This run uses the IHP SG13G2 PDK with a modified .lib file. The gates' delay, capacitance and power values were changed, so the results differ from those of the original IHP SG13G2. The other PDK files (.lef, .gds, wire RC) are unchanged.

<file path="src/rtl/sync_pkg.sv">
// Shared definitions for the multi-bit synchroniser/filter: stage-depth floor,
// filter counter sizing and the per-channel debug state encoding.
package sync_pkg;

  localparam int SYNC_MIN_STAGES = 2;

  typedef enum logic {
    CH_STABLE  = 1'b0,
    CH_PENDING = 1'b1
  } ch_state_e;

  // A depth of 1 would give a zero-width counter, so the width never drops below 1.
  function automatic int cnt_width(input int depth);
    int w;
    w = $clog2(depth);
    return (w < 1) ? 1 : w;
  endfunction

endpackage

</file>
<file path="src/rtl/sync_filt_ch.sv">
// One channel: NUM_STAGES flop synchroniser, stability filter and edge pulses.
// Pulse registers exist only when SYNC_EDGE_DET_EN is defined; otherwise they are tied 0.
module sync_filt_ch
  import sync_pkg::*;
#(
  parameter int   NUM_STAGES = 2,
  parameter int   FILT_DEPTH = 3,
  parameter logic RST_VAL    = 1'b0
) (
  input  logic clk,
  input  logic rst,
  input  logic hold,
  input  logic async_in,
  output logic sync_out,
  output logic rise_pls,
  output logic fall_pls
`ifdef SYNC_EDGE_DET_EN
  ,
  output logic chg_nxt
`endif
);

  localparam int             CW      = cnt_width(FILT_DEPTH);
  localparam logic [CW-1:0]  CNT_MAX = CW'(FILT_DEPTH - 1);

  logic [NUM_STAGES-1:0] chain_q, chain_d;
  logic [CW-1:0]         cnt_q, cnt_d;
  logic                  sync_q, sync_d;
  logic                  sync_raw;
  logic                  accept;
  ch_state_e             ch_state;

  assign sync_raw = chain_q[NUM_STAGES-1];
  assign ch_state = (cnt_q == '0) ? CH_STABLE : CH_PENDING;
  // A differing value is taken once it has already been seen FILT_DEPTH-1 times.
  assign accept   = !hold && (sync_raw != sync_q) && (cnt_q == CNT_MAX);

  // NOTE: every output of a combinational block is given a default first so no
  // path leaves it unassigned, which would otherwise infer a latch.
  always_comb begin
    chain_d = {chain_q[NUM_STAGES-2:0], async_in};
    cnt_d   = '0;
    sync_d  = sync_q;
    if (accept) begin
      sync_d = sync_raw;
    end else if (!hold && (sync_raw != sync_q)) begin
      cnt_d = (ch_state == CH_STABLE) ? CW'(1) : cnt_q + CW'(1);
    end
  end

  // NOTE: state registers use non-blocking assignments so every flop samples
  // the pre-edge values, regardless of statement order.
  always_ff @(posedge clk) begin
    if (!rst) begin
      chain_q <= {NUM_STAGES{RST_VAL}};
      cnt_q   <= '0;
      sync_q  <= RST_VAL;
    end else begin
      chain_q <= chain_d;
      cnt_q   <= cnt_d;
      sync_q  <= sync_d;
    end
  end

  assign sync_out = sync_q;

`ifdef SYNC_EDGE_DET_EN
  logic rise_q, rise_d;
  logic fall_q, fall_d;

  always_comb begin
    rise_d = accept &  sync_raw;
    fall_d = accept & ~sync_raw;
  end

  always_ff @(posedge clk) begin
    if (!rst) begin
      rise_q <= 1'b0;
      fall_q <= 1'b0;
    end else begin
      rise_q <= rise_d;
      fall_q <= fall_d;
    end
  end

  assign rise_pls = rise_q;
  assign fall_pls = fall_q;
  assign chg_nxt  = rise_d | fall_d;
`else
  assign rise_pls = 1'b0;
  assign fall_pls = 1'b0;
`endif

endmodule

</file>
<file path="src/rtl/multi_bit_sync_filt.sv">
// CH_NUM independent synchronise-and-filter channels plus a combined change flag.
// Edge pulses and chg_any are built only when SYNC_EDGE_DET_EN is defined.
module multi_bit_sync_filt
  import sync_pkg::*;
#(
  parameter int                CH_NUM     = 4,
  parameter int                NUM_STAGES = 2,
  parameter int                FILT_DEPTH = 3,
  parameter logic [CH_NUM-1:0] RST_VAL    = '0
) (
  input  logic              clk,
  input  logic              rst,
  input  logic              hold,
  input  logic [CH_NUM-1:0] async_in,
  output logic [CH_NUM-1:0] sync_out,
  output logic [CH_NUM-1:0] rise_pls,
  output logic [CH_NUM-1:0] fall_pls,
  output logic              chg_any
);

  if (NUM_STAGES < SYNC_MIN_STAGES) begin : g_bad_stages
    $error("multi_bit_sync_filt: NUM_STAGES must be >= %0d", SYNC_MIN_STAGES);
  end
  if (FILT_DEPTH < 1) begin : g_bad_depth
    $error("multi_bit_sync_filt: FILT_DEPTH must be >= 1");
  end

`ifdef SYNC_EDGE_DET_EN
  logic [CH_NUM-1:0] chg_nxt;
`endif

  for (genvar i = 0; i < CH_NUM; i++) begin : g_ch
    sync_filt_ch #(
      .NUM_STAGES (NUM_STAGES),
      .FILT_DEPTH (FILT_DEPTH),
      .RST_VAL    (RST_VAL[i])
    ) u_ch (
      .clk      (clk),
      .rst      (rst),
      .hold     (hold),
      .async_in (async_in[i]),
      .sync_out (sync_out[i]),
      .rise_pls (rise_pls[i]),
      .fall_pls (fall_pls[i])
`ifdef SYNC_EDGE_DET_EN
      ,
      .chg_nxt  (chg_nxt[i])
`endif
    );
  end

`ifdef SYNC_EDGE_DET_EN
  logic chg_any_q, chg_any_d;

  // Registered from the channels' next-state pulses so it lines up with them.
  always_comb begin
    chg_any_d = |chg_nxt;
  end

  always_ff @(posedge clk) begin
    if (!rst) begin
      chg_any_q <= 1'b0;
    end else begin
      chg_any_q <= chg_any_d;
    end
  end

  assign chg_any = chg_any_q;
`else
  assign chg_any = 1'b0;
`endif

endmodule

</file>
<file path="config.mk">
export PLATFORM = ihp-sg13g2
export DESIGN_NAME = multi_bit_sync_filt
export DESIGN_NICKNAME = d
export VERILOG_FILES = /design/src/rtl/sync_pkg.sv /design/src/rtl/sync_filt_ch.sv /design/src/rtl/multi_bit_sync_filt.sv
export SDC_FILE = /design/constraint.sdc
export NUM_CORES = 1
export LEC_CHECK = 0
export BUFFER_PORTS_ARGS = -buffer_cell sg13g2_buf_2
export CAP_MARGIN = 20
export CORE_AREA = 35 35 98 101
export DETAILED_ROUTE_END_ITERATION = 10
export DIE_AREA = 0 0 133 136
export LIB_FILES = /design/modified/sg13g2_stdcell_typ_1p20V_25C.lib
export SLEW_MARGIN = 0
export SYNTH_ARGS = -nofsm -noshare
export SYNTH_HDL_FRONTEND = slang
export SYNTH_HIERARCHICAL = 1
export SYNTH_SLANG_ARGS = --single-unit
</file>
<file path="constraint.sdc">
create_clock -name clk -period 0.8 [get_ports clk]
set_input_delay 0.08 -clock clk [delete_from_list [all_inputs] [get_ports clk]]
set_output_delay 0.08 -clock clk [all_outputs]
set_load 0.005 [all_outputs]
</file>
<file path="ihp-sg13g2_excerpts/config.mk">
# Some lines of ihp-sg13g2/config.mk
# The design's config.mk overrides what is set with ?=.
export DONT_USE_CELLS += \
sg13g2_lgcp_1 \
sg13g2_sighold \
sg13g2_slgcp_1 \
sg13g2_dfrbp_2
export IO_PLACER_V ?= Metal2
export IO_PLACER_H ?= Metal3
export MIN_ROUTING_LAYER    ?= Metal2
export MAX_ROUTING_LAYER    ?= Metal5
</file>
<file path="ihp-sg13g2_excerpts/tech.lef">
# Some lines of ihp-sg13g2/lef/sg13g2_tech.lef
LAYER Metal2
  TYPE ROUTING ;
  DIRECTION VERTICAL ;
  PITCH 0.48 ;
  WIDTH 0.20 ;
END Metal2
LAYER Metal3
  TYPE ROUTING ;
  DIRECTION HORIZONTAL ;
  PITCH 0.42 ;
  WIDTH 0.20 ;
END Metal3
LAYER Metal4
  TYPE ROUTING ;
  DIRECTION VERTICAL ;
  PITCH 0.48 ;
  WIDTH 0.20 ;
END Metal4
LAYER Metal5
  TYPE ROUTING ;
  DIRECTION HORIZONTAL ;
  PITCH 0.42 ;
  WIDTH 0.20 ;
END Metal5
# Some lines of ihp-sg13g2/lef/sg13g2_stdcell.lef
SITE CoreSite
  CLASS CORE ;
  SIZE 0.48 BY 3.78 ;
END CoreSite
</file>
<file path="ihp-sg13g2_excerpts/setRC.tcl">
# Some lines of ihp-sg13g2/setRC.tcl
# kohm/um and pF/um, for estimates until the routed wires are extracted.
set_layer_rc -layer Metal2 -resistance 2.53519E-03 -capacitance 1.69121E-04
set_layer_rc -layer Metal3 -resistance 1.54329E-03 -capacitance 1.82832E-04
set_layer_rc -layer Metal4 -resistance 6.31424E-04 -capacitance 1.66454E-04
set_layer_rc -layer Metal5 -resistance 6.84051E-04 -capacitance 8.57431E-05
set_wire_rc -signal -resistance 2.07259E-03 -capacitance 1.73072E-04
set_wire_rc -clock -resistance 2.48603E-03 -capacitance 1.44812E-04
</file>
<file path="ihp-sg13g2_excerpts/modified/cells.lib">
/* Modified .lib (not the original IHP SG13G2 values) */
/* An excerpt, not the whole library; the values are the modified ones that the flow read. Cells:
   for some kinds of gate, the type with the most total area after synthesis. It also covers part of
   the worst setup path after synthesis. Delay tables are given for some arcs of that path, cut to
   the rows and columns near its slews and loads. Where several tables fit an arc's edges, the
   slowest sets its delay; tables that set no delay on this path are left out. Further tables are
   examples, with their first few index points only. Everything else is left out. */
/* /design/modified/sg13g2_stdcell_typ_1p20V_25C.lib (modified) */
library (sg13g2_stdcell_typ_1p20V_25C) {
  delay_model : table_lookup;
  capacitive_load_unit (1,pf);
  leakage_power_unit : "1pW";
  time_unit : "1ns";
  voltage_unit : "1V";
  input_threshold_pct_fall : 50;
  input_threshold_pct_rise : 50;
  nom_voltage : 1.2;
  output_threshold_pct_fall : 50;
  output_threshold_pct_rise : 50;
  slew_lower_threshold_pct_fall : 20;
  slew_lower_threshold_pct_rise : 20;
  slew_upper_threshold_pct_fall : 80;
  slew_upper_threshold_pct_rise : 80;
  power_lut_template (POWER_7x7ds1) {
    variable_1 : input_transition_time;
    variable_2 : total_output_net_capacitance;
  }
  lu_table_template (TIMING_DELAY_7x7ds1) {
    variable_1 : input_net_transition;
    variable_2 : total_output_net_capacitance;
  }
  power_lut_template (passive_POWER_7x1ds1) {
    variable_1 : input_transition_time;
  }
  cell (sg13g2_and2_1) {
    area : 9.072;
    cell_leakage_power : 77.0616;
    pin (X) {
      direction : "output";
      function : "(A*B)";
      timing () {
        related_pin : "A";
        timing_sense : positive_unate;
        timing_type : combinational;
        cell_rise (TIMING_DELAY_7x7ds1) {
          index_1 ("0.0186, 0.0966");
          index_2 ("0.001, 0.0234, 0.039");
          values ( \
            "0.0656345, 0.133731, 0.176997", \
            "0.0975023, 0.166563, 0.209753" \
          );
        }
      }
      internal_power () {
        related_pin : "B";
        rise_power (POWER_7x7ds1) {
          index_1 ("0.0186, 0.0966, 0.174");
          index_2 ("0.001, 0.0234");
          values ( \
            "0.0119989, 0.0126169", \
            "0.0116203, 0.0121735", \
            "0.0115514, 0.0120125" \
          );
        }
      }
    }
    pin (A) {
      direction : "input";
      capacitance : 0.00264426;
      rise_capacitance : 0.00264614;
      fall_capacitance : 0.00264237;
    }
    pin (B) {
      direction : "input";
      capacitance : 0.00263756;
      rise_capacitance : 0.00269308;
      fall_capacitance : 0.00258205;
    }
  }
  cell (sg13g2_buf_1) {
    area : 7.2576;
    cell_leakage_power : 63.9839;
    pin (X) {
      direction : "output";
      function : "A";
      timing () {
        related_pin : "A";
        timing_sense : positive_unate;
        timing_type : combinational;
        cell_rise (TIMING_DELAY_7x7ds1) {
          index_1 ("0.0186, 0.0966, 0.174");
          index_2 ("0.001, 0.0234, 0.039");
          values ( \
            "0.0357846, 0.0830268, 0.114402", \
            "0.0597415, 0.107444, 0.13887", \
            "0.0747274, 0.122961, 0.154327" \
          );
        }
      }
    }
    pin (A) {
      direction : "input";
      capacitance : 0.002535;
      rise_capacitance : 0.00256786;
      fall_capacitance : 0.00250214;
    }
  }
  cell (sg13g2_dfrbpq_1) {
    area : 48.9888;
    cell_leakage_power : 239.943;
    pin (Q) {
      direction : "output";
      function : "IQ";
      timing () {
        related_pin : "CLK";
        timing_sense : non_unate;
        timing_type : rising_edge;
        cell_rise (TIMING_DELAY_7x7ds1) {
          index_1 ("0.0186, 0.0966");
          index_2 ("0.001, 0.0234");
          values ( \
            "0.15006, 0.212694", \
            "0.186128, 0.249314" \
          );
        }
      }
    }
    pin (CLK) {
      direction : "input";
      capacitance : 0.00252041;
      rise_capacitance : 0.00270211;
      fall_capacitance : 0.00230842;
      internal_power () {
        rise_power (passive_POWER_7x1ds1) {
          index_1 ("0.0186, 0.0966, 0.174");
          values ( \
            "0.0131457, 0.012686, 0.0127174" \
          );
        }
      }
    }
    pin (D) {
      direction : "input";
      capacitance : 0.00129185;
      rise_capacitance : 0.00128267;
      fall_capacitance : 0.00130105;
    }
    pin (RESET_B) {
      direction : "input";
      capacitance : 0.00462886;
      rise_capacitance : 0.0046379;
      fall_capacitance : 0.00462133;
    }
    ff (IQ,IQN) {
      clear : "RESET_B'";
      clocked_on : "CLK";
      next_state : "D";
    }
  }
  cell (sg13g2_inv_2) {
    area : 7.2576;
    cell_leakage_power : 78.0927;
    pin (Y) {
      direction : "output";
      function : "!(A)";
      timing () {
        related_pin : "A";
        timing_sense : negative_unate;
        timing_type : combinational;
        cell_fall (TIMING_DELAY_7x7ds1) {
          index_1 ("0.0186, 0.0966, 0.174");
          index_2 ("0.001, 0.0468");
          values ( \
            "0.0145344, 0.0602002", \
            "0.0287432, 0.0984892", \
            "0.0360882, 0.127" \
          );
        }
      }
    }
    pin (A) {
      direction : "input";
      capacitance : 0.00624237;
      rise_capacitance : 0.00635404;
      fall_capacitance : 0.00613069;
    }
  }
  cell (sg13g2_mux2_1) {
    area : 18.144;
    cell_leakage_power : 115.779;
    pin (X) {
      direction : "output";
      function : "(!S*A0)+(S*A1)";
      timing () {
        related_pin : "S";
        timing_sense : negative_unate;
        timing_type : combinational;
        when : "(A0 * !A1)";
        cell_fall (TIMING_DELAY_7x7ds1) {
          index_1 ("0.0186, 0.0966, 0.174");
          index_2 ("0.001, 0.0234");
          values ( \
            "0.0928667, 0.137138", \
            "0.115235, 0.159458", \
            "0.129488, 0.173633" \
          );
        }
      }
    }
    pin (A0) {
      direction : "input";
      capacitance : 0.00347569;
      rise_capacitance : 0.00352876;
      fall_capacitance : 0.0034226;
    }
    pin (A1) {
      direction : "input";
      capacitance : 0.00360576;
      rise_capacitance : 0.00365862;
      fall_capacitance : 0.0035529;
    }
    pin (S) {
      direction : "input";
      capacitance : 0.00631289;
      rise_capacitance : 0.00637074;
      fall_capacitance : 0.00625504;
    }
  }
  cell (sg13g2_nand3_1) {
    area : 9.072;
    cell_leakage_power : 49.6953;
    pin (Y) {
      direction : "output";
      function : "!(A*B*C)";
      timing () {
        related_pin : "A";
        timing_sense : negative_unate;
        timing_type : combinational;
        cell_rise (TIMING_DELAY_7x7ds1) {
          index_1 ("0.0186, 0.0966, 0.174");
          index_2 ("0.001, 0.0234, 0.039");
          values ( \
            "0.0163959, 0.0572078, 0.0848806", \
            "0.0315483, 0.0847155, 0.113278", \
            "0.0390672, 0.106575, 0.138429" \
          );
        }
      }
    }
    pin (A) {
      direction : "input";
      capacitance : 0.00279338;
      rise_capacitance : 0.00282827;
      fall_capacitance : 0.00275849;
    }
    pin (B) {
      direction : "input";
      capacitance : 0.00291921;
      rise_capacitance : 0.00302146;
      fall_capacitance : 0.00281695;
    }
    pin (C) {
      direction : "input";
      capacitance : 0.00288979;
      rise_capacitance : 0.00300724;
      fall_capacitance : 0.00277235;
    }
  }
  cell (sg13g2_nor2_1) {
    area : 7.2576;
    cell_leakage_power : 47.2664;
    pin (Y) {
      direction : "output";
      function : "!(A+B)";
      internal_power () {
        related_pin : "B";
        rise_power (POWER_7x7ds1) {
          index_1 ("0.0186, 0.0966");
          index_2 ("0.001, 0.0234, 0.039");
          values ( \
            "0.00343525, 0.00407778, 0.00408163", \
            "0.00330696, 0.00368824, 0.00374286" \
          );
        }
      }
    }
    pin (A) {
      direction : "input";
      capacitance : 0.00346638;
      rise_capacitance : 0.00343389;
      fall_capacitance : 0.00349887;
    }
    pin (B) {
      direction : "input";
      capacitance : 0.00332773;
      rise_capacitance : 0.00341176;
      fall_capacitance : 0.00324369;
    }
  }
  cell (sg13g2_nor3_2) {
    area : 16.3296;
    pin (Y) {
      direction : "output";
      function : "!(A+B+C)";
      timing () {
        related_pin : "B";
        timing_sense : negative_unate;
        timing_type : combinational;
        cell_rise (TIMING_DELAY_7x7ds1) {
          index_1 ("0.0186, 0.0966");
          index_2 ("0.001, 0.0468, 0.078");
          values ( \
            "0.0582278, 0.242455, 0.36598", \
            "0.0803192, 0.268639, 0.392652" \
          );
        }
      }
    }
    pin (A) {
      direction : "input";
      capacitance : 0.00656605;
      rise_capacitance : 0.00649106;
      fall_capacitance : 0.00664104;
    }
    pin (B) {
      direction : "input";
      capacitance : 0.00655705;
      rise_capacitance : 0.00655517;
      fall_capacitance : 0.00655892;
    }
    pin (C) {
      direction : "input";
      capacitance : 0.00635191;
      rise_capacitance : 0.00654719;
      fall_capacitance : 0.00615662;
    }
  }
  cell (sg13g2_tielo) {
    area : 7.2576;
    cell_leakage_power : 45.1214;
    pin (L_LO) {
      direction : "output";
      function : "0";
    }
  }
  cell (sg13g2_xor2_1) {
    area : 14.5152;
    cell_leakage_power : 79.4713;
    pin (X) {
      direction : "output";
      function : "(A^B)";
      timing () {
        related_pin : "A";
        timing_sense : non_unate;
        timing_type : combinational;
        cell_rise (TIMING_DELAY_7x7ds1) {
          index_1 ("0.0186, 0.0966");
          index_2 ("0.001, 0.0234, 0.039");
          values ( \
            "0.0458064, 0.14872, 0.219206", \
            "0.0681249, 0.174538, 0.245253" \
          );
        }
      }
    }
    pin (A) {
      direction : "input";
      capacitance : 0.0064347;
      rise_capacitance : 0.00651129;
      fall_capacitance : 0.00635811;
    }
    pin (B) {
      direction : "input";
      capacitance : 0.00575188;
      rise_capacitance : 0.00584278;
      fall_capacitance : 0.00566098;
    }
  }
}
</file>
(results with the modified .lib)
==> Yosys cells after proc, flatten, opt, wreduce, memory -nomap -nowiden <==
Cells that the tools add are included.
{ "word_totals": {"ff_bits": 20, "input_bits": 7} }
{ "classes": {"eq_ne": 8, "reduce_logical": 21, "n_bitwise": 5, "mux": 4, "n_addsub": 4} }
{ "op_table": {"columns": ["cell", "count"], "rows": [
  ["$reduce_or 4->1", 4],
  ["$reduce_or 3->1", 4],
  ["$add 2x1->2 const B", 4],
  ["$eq 2x2->1 const B", 4],
  ["$logic_and 1x1->1", 8],
  ["$logic_not 2->1", 4],
  ["$not 1->1", 5],
  ["$mux 1", 4],
  ["$ne 1x1->1", 4],
  ["$logic_not 1->1", 1]
]} }

==> Depth between registers and ports, before layout <==
{ "depth": {"depth_word": 4, "depth_mapped": 3, "depth_no_buf": 3} }

==> By module <==
The synthesis kept the hierarchy.
{ "modules_own_cells": {"columns": ["mod", "n_inst", "seq_area_each_um2", "area_per_inst_um2", "cells_per_inst"], "rows": [
  ["sync_filt_ch", 4, 244.9, 402.8, 22],
  ["multi_bit_sync_filt", 1, 0.0, 14.5, 2]
]} }

==> Least setup slack after synthesis <==
OpenSTA, ideal clock, no wires.
{ "synth_timing": {"kind": "reg-to-reg", "from": "reg g_ch[0].u_ch.cnt_q[1]", "to": "reg g_ch[0].u_ch.sync_q", "setup_slack_ns": 0.306, "arrival_ns": 0.381, "required_time_ns": 0.687, "n_path_buf": 0, "period_less_slack_ns": 0.494, "path_stages_with_launch": 4, "cell_sequence": "dfrbpq_1 inv_2 nor3_2 mux2_1"} }
{ "synth_via": {"elab_chain_len": 2} }
{ "synth_rtl": {"columns": ["item", "line_no", "source"], "rows": [
  ["from (decl)", "sync_filt_ch.sv:27", "logic [CW-1:0] cnt_q, cnt_d;"],
  ["from (signal assigned)", "sync_filt_ch.sv:60", "cnt_q <= cnt_d;"],
  ["$eq 2x2->1", "sync_filt_ch.sv:36", "assign accept = !hold && (sync_raw != sync_q) && (cnt_q == CNT_MAX);"],
  ["$logic_and 1x1->1", "sync_filt_ch.sv:36", null],
  ["to (signal assigned)", "sync_filt_ch.sv:61", "sync_q <= sync_d;"],
  ["to (decl)", "sync_filt_ch.sv:28", "logic sync_q, sync_d;"]
]} }
No other way between the ends.
A chain may end at the register's enable or synchronous reset.

==> Worst setup path in the final report <==
{ "layout_timing": {"from": "reg g_ch[3].u_ch.sync_q", "to": "reg g_ch[3].u_ch.cnt_q[0]"} }
{ "layout_via": {"elab_chain_len": 4, "elab_cells_between_ends": 5, "cone_classes": "1 x eq/ne; 1 x bitwise; 3 x reduce/logical"} }
{ "layout_rtl": {"columns": ["item", "line_no"], "rows": [
  ["from (decl)", "sync_filt_ch.sv:28"],
  ["from (signal assigned)", "sync_filt_ch.sv:61"],
  ["$ne 1x1->1 *", "sync_filt_ch.sv:36, sync_filt_ch.sv:46"],
  ["$logic_and 1x1->1 *", "sync_filt_ch.sv:36, sync_filt_ch.sv:46"],
  ["$logic_and 1x1->1 or $not 1->1 (tied branches)", null],
  ["$reduce_or 3->1 (no source line) *", null],
  ["to (signal assigned)", "sync_filt_ch.sv:60"],
  ["to (decl)", "sync_filt_ch.sv:27"]
]} }
Every way passes the cells marked *; elsewhere a longest branch is shown, timed or not.

==> Use of the excerpt's cells after synthesis <==
{ "synth_cell_usage": {"columns": ["lib_cell", "count", "area_um2"], "rows": [
  ["dfrbpq_1", 20, 979.8],
  ["and2_1", 16, 145.2],
  ["nor2_1", 12, 87.1],
  ["mux2_1", 4, 72.6],
  ["buf_1", 9, 65.3],
  ["nor3_2", 4, 65.3],
  ["xor2_1", 4, 58.1],
  ["nand3_1", 4, 36.3],
  ["tielo", 5, 36.3],
  ["inv_2", 4, 29.0],
  ["other types (2)", 8, 50.8],
  ["total", 90, 1625.7]
]} }

==> Worst setup path after synthesis, arc by arc <==
OpenSTA, ideal clock, no wires.
{ "synth_path_start": {"kind": "reg-to-reg", "launch_clk_at_ns": 0.0000} }
{ "synth_arcs": {"columns": ["lib_cell", "arc", "edge_in_out", "in_slew_ns", "load_pF", "cell_delay_ns"], "rows": [
  ["dfrbpq_1", "CLK to Q", "rise to rise", 0.0000, 0.0098, 0.1660],
  ["inv_2", "A to Y", "rise to fall", 0.0488, 0.0066, 0.0267],
  ["nor3_2", "B to Y", "fall to rise", 0.0181, 0.0064, 0.0797],
  ["mux2_1", "S to X", "rise to fall", 0.0698, 0.0013, 0.1082]
]} }
{ "synth_path_end": {"arrival_ns": 0.3805, "required_time_ns": 0.6868, "setup_slack_ns": 0.3063} }

(results with the modified .lib)
==> run metrics <==
P_leak 92.7 nW; RR Endpoint g_ch[3].u_ch/cnt_q[0]; #FFs+latches synth 20; DP HPWL 1970 microns; H-tree levels 2; cell chain of the critical path xor2_1 -> nand3_1 -> nor2_1; share of cells above drive strength 1 0.195; Worst R2R Start g_ch[3].u_ch/sync_out; number of vias per cell 4.34; gpl congestion 0.520; Synth Warn # 7; most frequent cells in the layout dfrbpq_1, tiehi, and2_1; Nets approximately 130; grt Metal4 use 0; GR peak layer Metal2; critical path type flop to flop; I/O Buffers 10; Setup Skew 0.00554 ns; top-area cell type share of the netlist area 0.603; wire length per cell 20.2 microns; area of the core 3800 sq um; slowest cell on the critical path dfrbpq_1; register area share after synthesis 0.603; sink of the worst hold path g_ch[2].u_ch/chain_q[0]; final hold violation count 0; Die Y between 100 and 150 microns; CTS max path bufs 2; I/O pins 20; pins over their fanout limit 0; vias in the first global route 526; CP Launch Type flop; final setup fails 0; critical path's top delay family flip-flops; PD cells 1110 nW/um^2; all-layer global routing usage 0.0200; Post-CTS Hold Fix Bufs 0; drt drc 0; ANT cells 0; Die Width roughly 130 microns; Metal3 Use GR 0.0375; CTS buffer count 5; total die area 18100 sq um; drt first pass iters 2; maximum number of pins on one net before global-route repair 9; setup slack, reg-to-reg 0.26 ns; CTS tree done; Sw Share 0.114; initial antenna violation count 0; fin area 1860 sq um; cell internal pwr 0.00182 W; Total Routed Length 2380 microns; CP peak stage delay around 0.20 ns; Worst-path clk slew about 0.04 ns; DR vias slightly above 500; period utilisation layout 0.679; Tap Count 0; CP Max Fanout 3; crit end category flop; worst slack, placed about 0.26 ns; ANT nets after route 0; worst-margin pin slew 0.0955 ns; first-pass GRT wire length 3570 microns; hold path depth 2; Setup Total Neg Slack 0 ns; Syn Area/Cell 18.1 sq um; clk sinks 20; Netlist cell types 12; HP Start async_in[2]; Max rail drop VDD 6810 uV; ranking of synthesized cells by area dfrbpq_1, and2_1, nor2_1, mux2_1, buf_1; initial drt markers 37; post_cts resized 0; Slew Viols, Final 0; clock root buffer buf_2; clock latency on the worst-skew pair 0.13 ns; Min-Delay Path Class primary input to flop; fmax 1.84 GHz; Synth Cell Area between 1500 and 2000 sq um; placed instance count 113; crit path time final 0.543 ns; sequential share of power 0.797; DP Area ~1800 sq um; largest area contributor in the netlist dfrbpq_1; Slew headroom 0.962; status finished, final reports clean; Worst EP required 0.81 ns; final worst setup slack 0.257 ns; row count 16; Post-Synthesis Cells 90; Layout area overhead 14.2%; postcts setup bufs 0; critical path depth 3; Comb power frac 0.033; Metal2 usage 0.0431; maxcap violations 0; Clk network pwr share 0.170; Arr. time, crit path 0.56 ns; Psw approximately 0.00023 W; Initial Util 0.427; reg2reg path depth 3; Finished Layout Cells 118; RSZ-0062 raised after global routing no; GRT Residual Overflow 0; Util after Layout 0.488; CP bufs+invs 0
-- cell families (layout without fill, tap and decap cells) --
kind of cell,count (synthesis),count (layout),synth area share
mux,4,4,0.0446
simple gates,36,36,0.205
other cells,9,29,0.0402
flops,20,20,0.603
buf+inv,17,25,0.0714
xor+xnor,4,4,0.0357
-- power groups by stage --
stage               combinational [W]  clock (W)  sequential [W]
global route                0.0000788   0.000399         0.00164
CTS                         0.0000637   0.000372         0.00164
floorplan                   0.0000457          0         0.00166
finish                      0.0000676   0.000351         0.00164
detailed placement          0.0000635          0         0.00166
global placement            0.0000622          0         0.00166
-- cell usage after synthesis --
cell type / n
inv_1: 4
dfrbpq_1: 20
inv_2: 4
tielo: 5
nand3_1: 4
buf_1: 9
and2_1: 16
nor2_1: 12
xor2_1: 4
tiehi: 4
mux2_1: 4
nor3_2: 4
-- metrics by stage --
stage	total power (W)	hold slack, ns
after floorplan	0.00170	0.159
after global placement	0.00172	0.217
after detailed placement	0.00172	0.220
after CTS	0.00207	0.0709
after global routing	0.00212	0.0646
final	0.00206	0.0797
-- how the worst max path moves through the flow --
| stage | to | startpoint | slack (ns) |
|---|---|---|---|
| floorplan | g_ch[0].u_ch/sync_out | g_ch[0].u_ch/cnt_q[1] | 0.31 |
| global placement | g_ch[1].u_ch/cnt_q[0] | g_ch[1].u_ch/sync_out | 0.27 |
| detailed placement | g_ch[1].u_ch/cnt_q[0] | g_ch[1].u_ch/sync_out | 0.26 |
| CTS | g_ch[3].u_ch/cnt_q[0] | g_ch[3].u_ch/sync_out | 0.23 |
| global route | g_ch[3].u_ch/cnt_q[1] | g_ch[3].u_ch/sync_out | 0.19 |
| finish | g_ch[3].u_ch/cnt_q[0] | g_ch[3].u_ch/sync_out | 0.26 |
-- flip-flops by register name, summed over array words and instances (netlist names) --
register / cells
g_ch.u_ch/chain_q: 8
g_ch.u_ch/sync_out: 4
g_ch.u_ch/cnt_q: 8
-- final cells by class --
cell class	count	area, sq um
inverter	8	50.8
fill	231	1950
timing repair buffer	12	105
multi-input combinational	44	464
clock buffer	5	45.4
tie	29	210
sequential	20	980
-- per-layer routing --
metal,vias to the layer above,wire (microns)
Metal5,-,0
Metal4,0,0
Metal3,0,1190
Metal2,207,1190
Metal1,305,-
(Power assumes the default switching activity.)
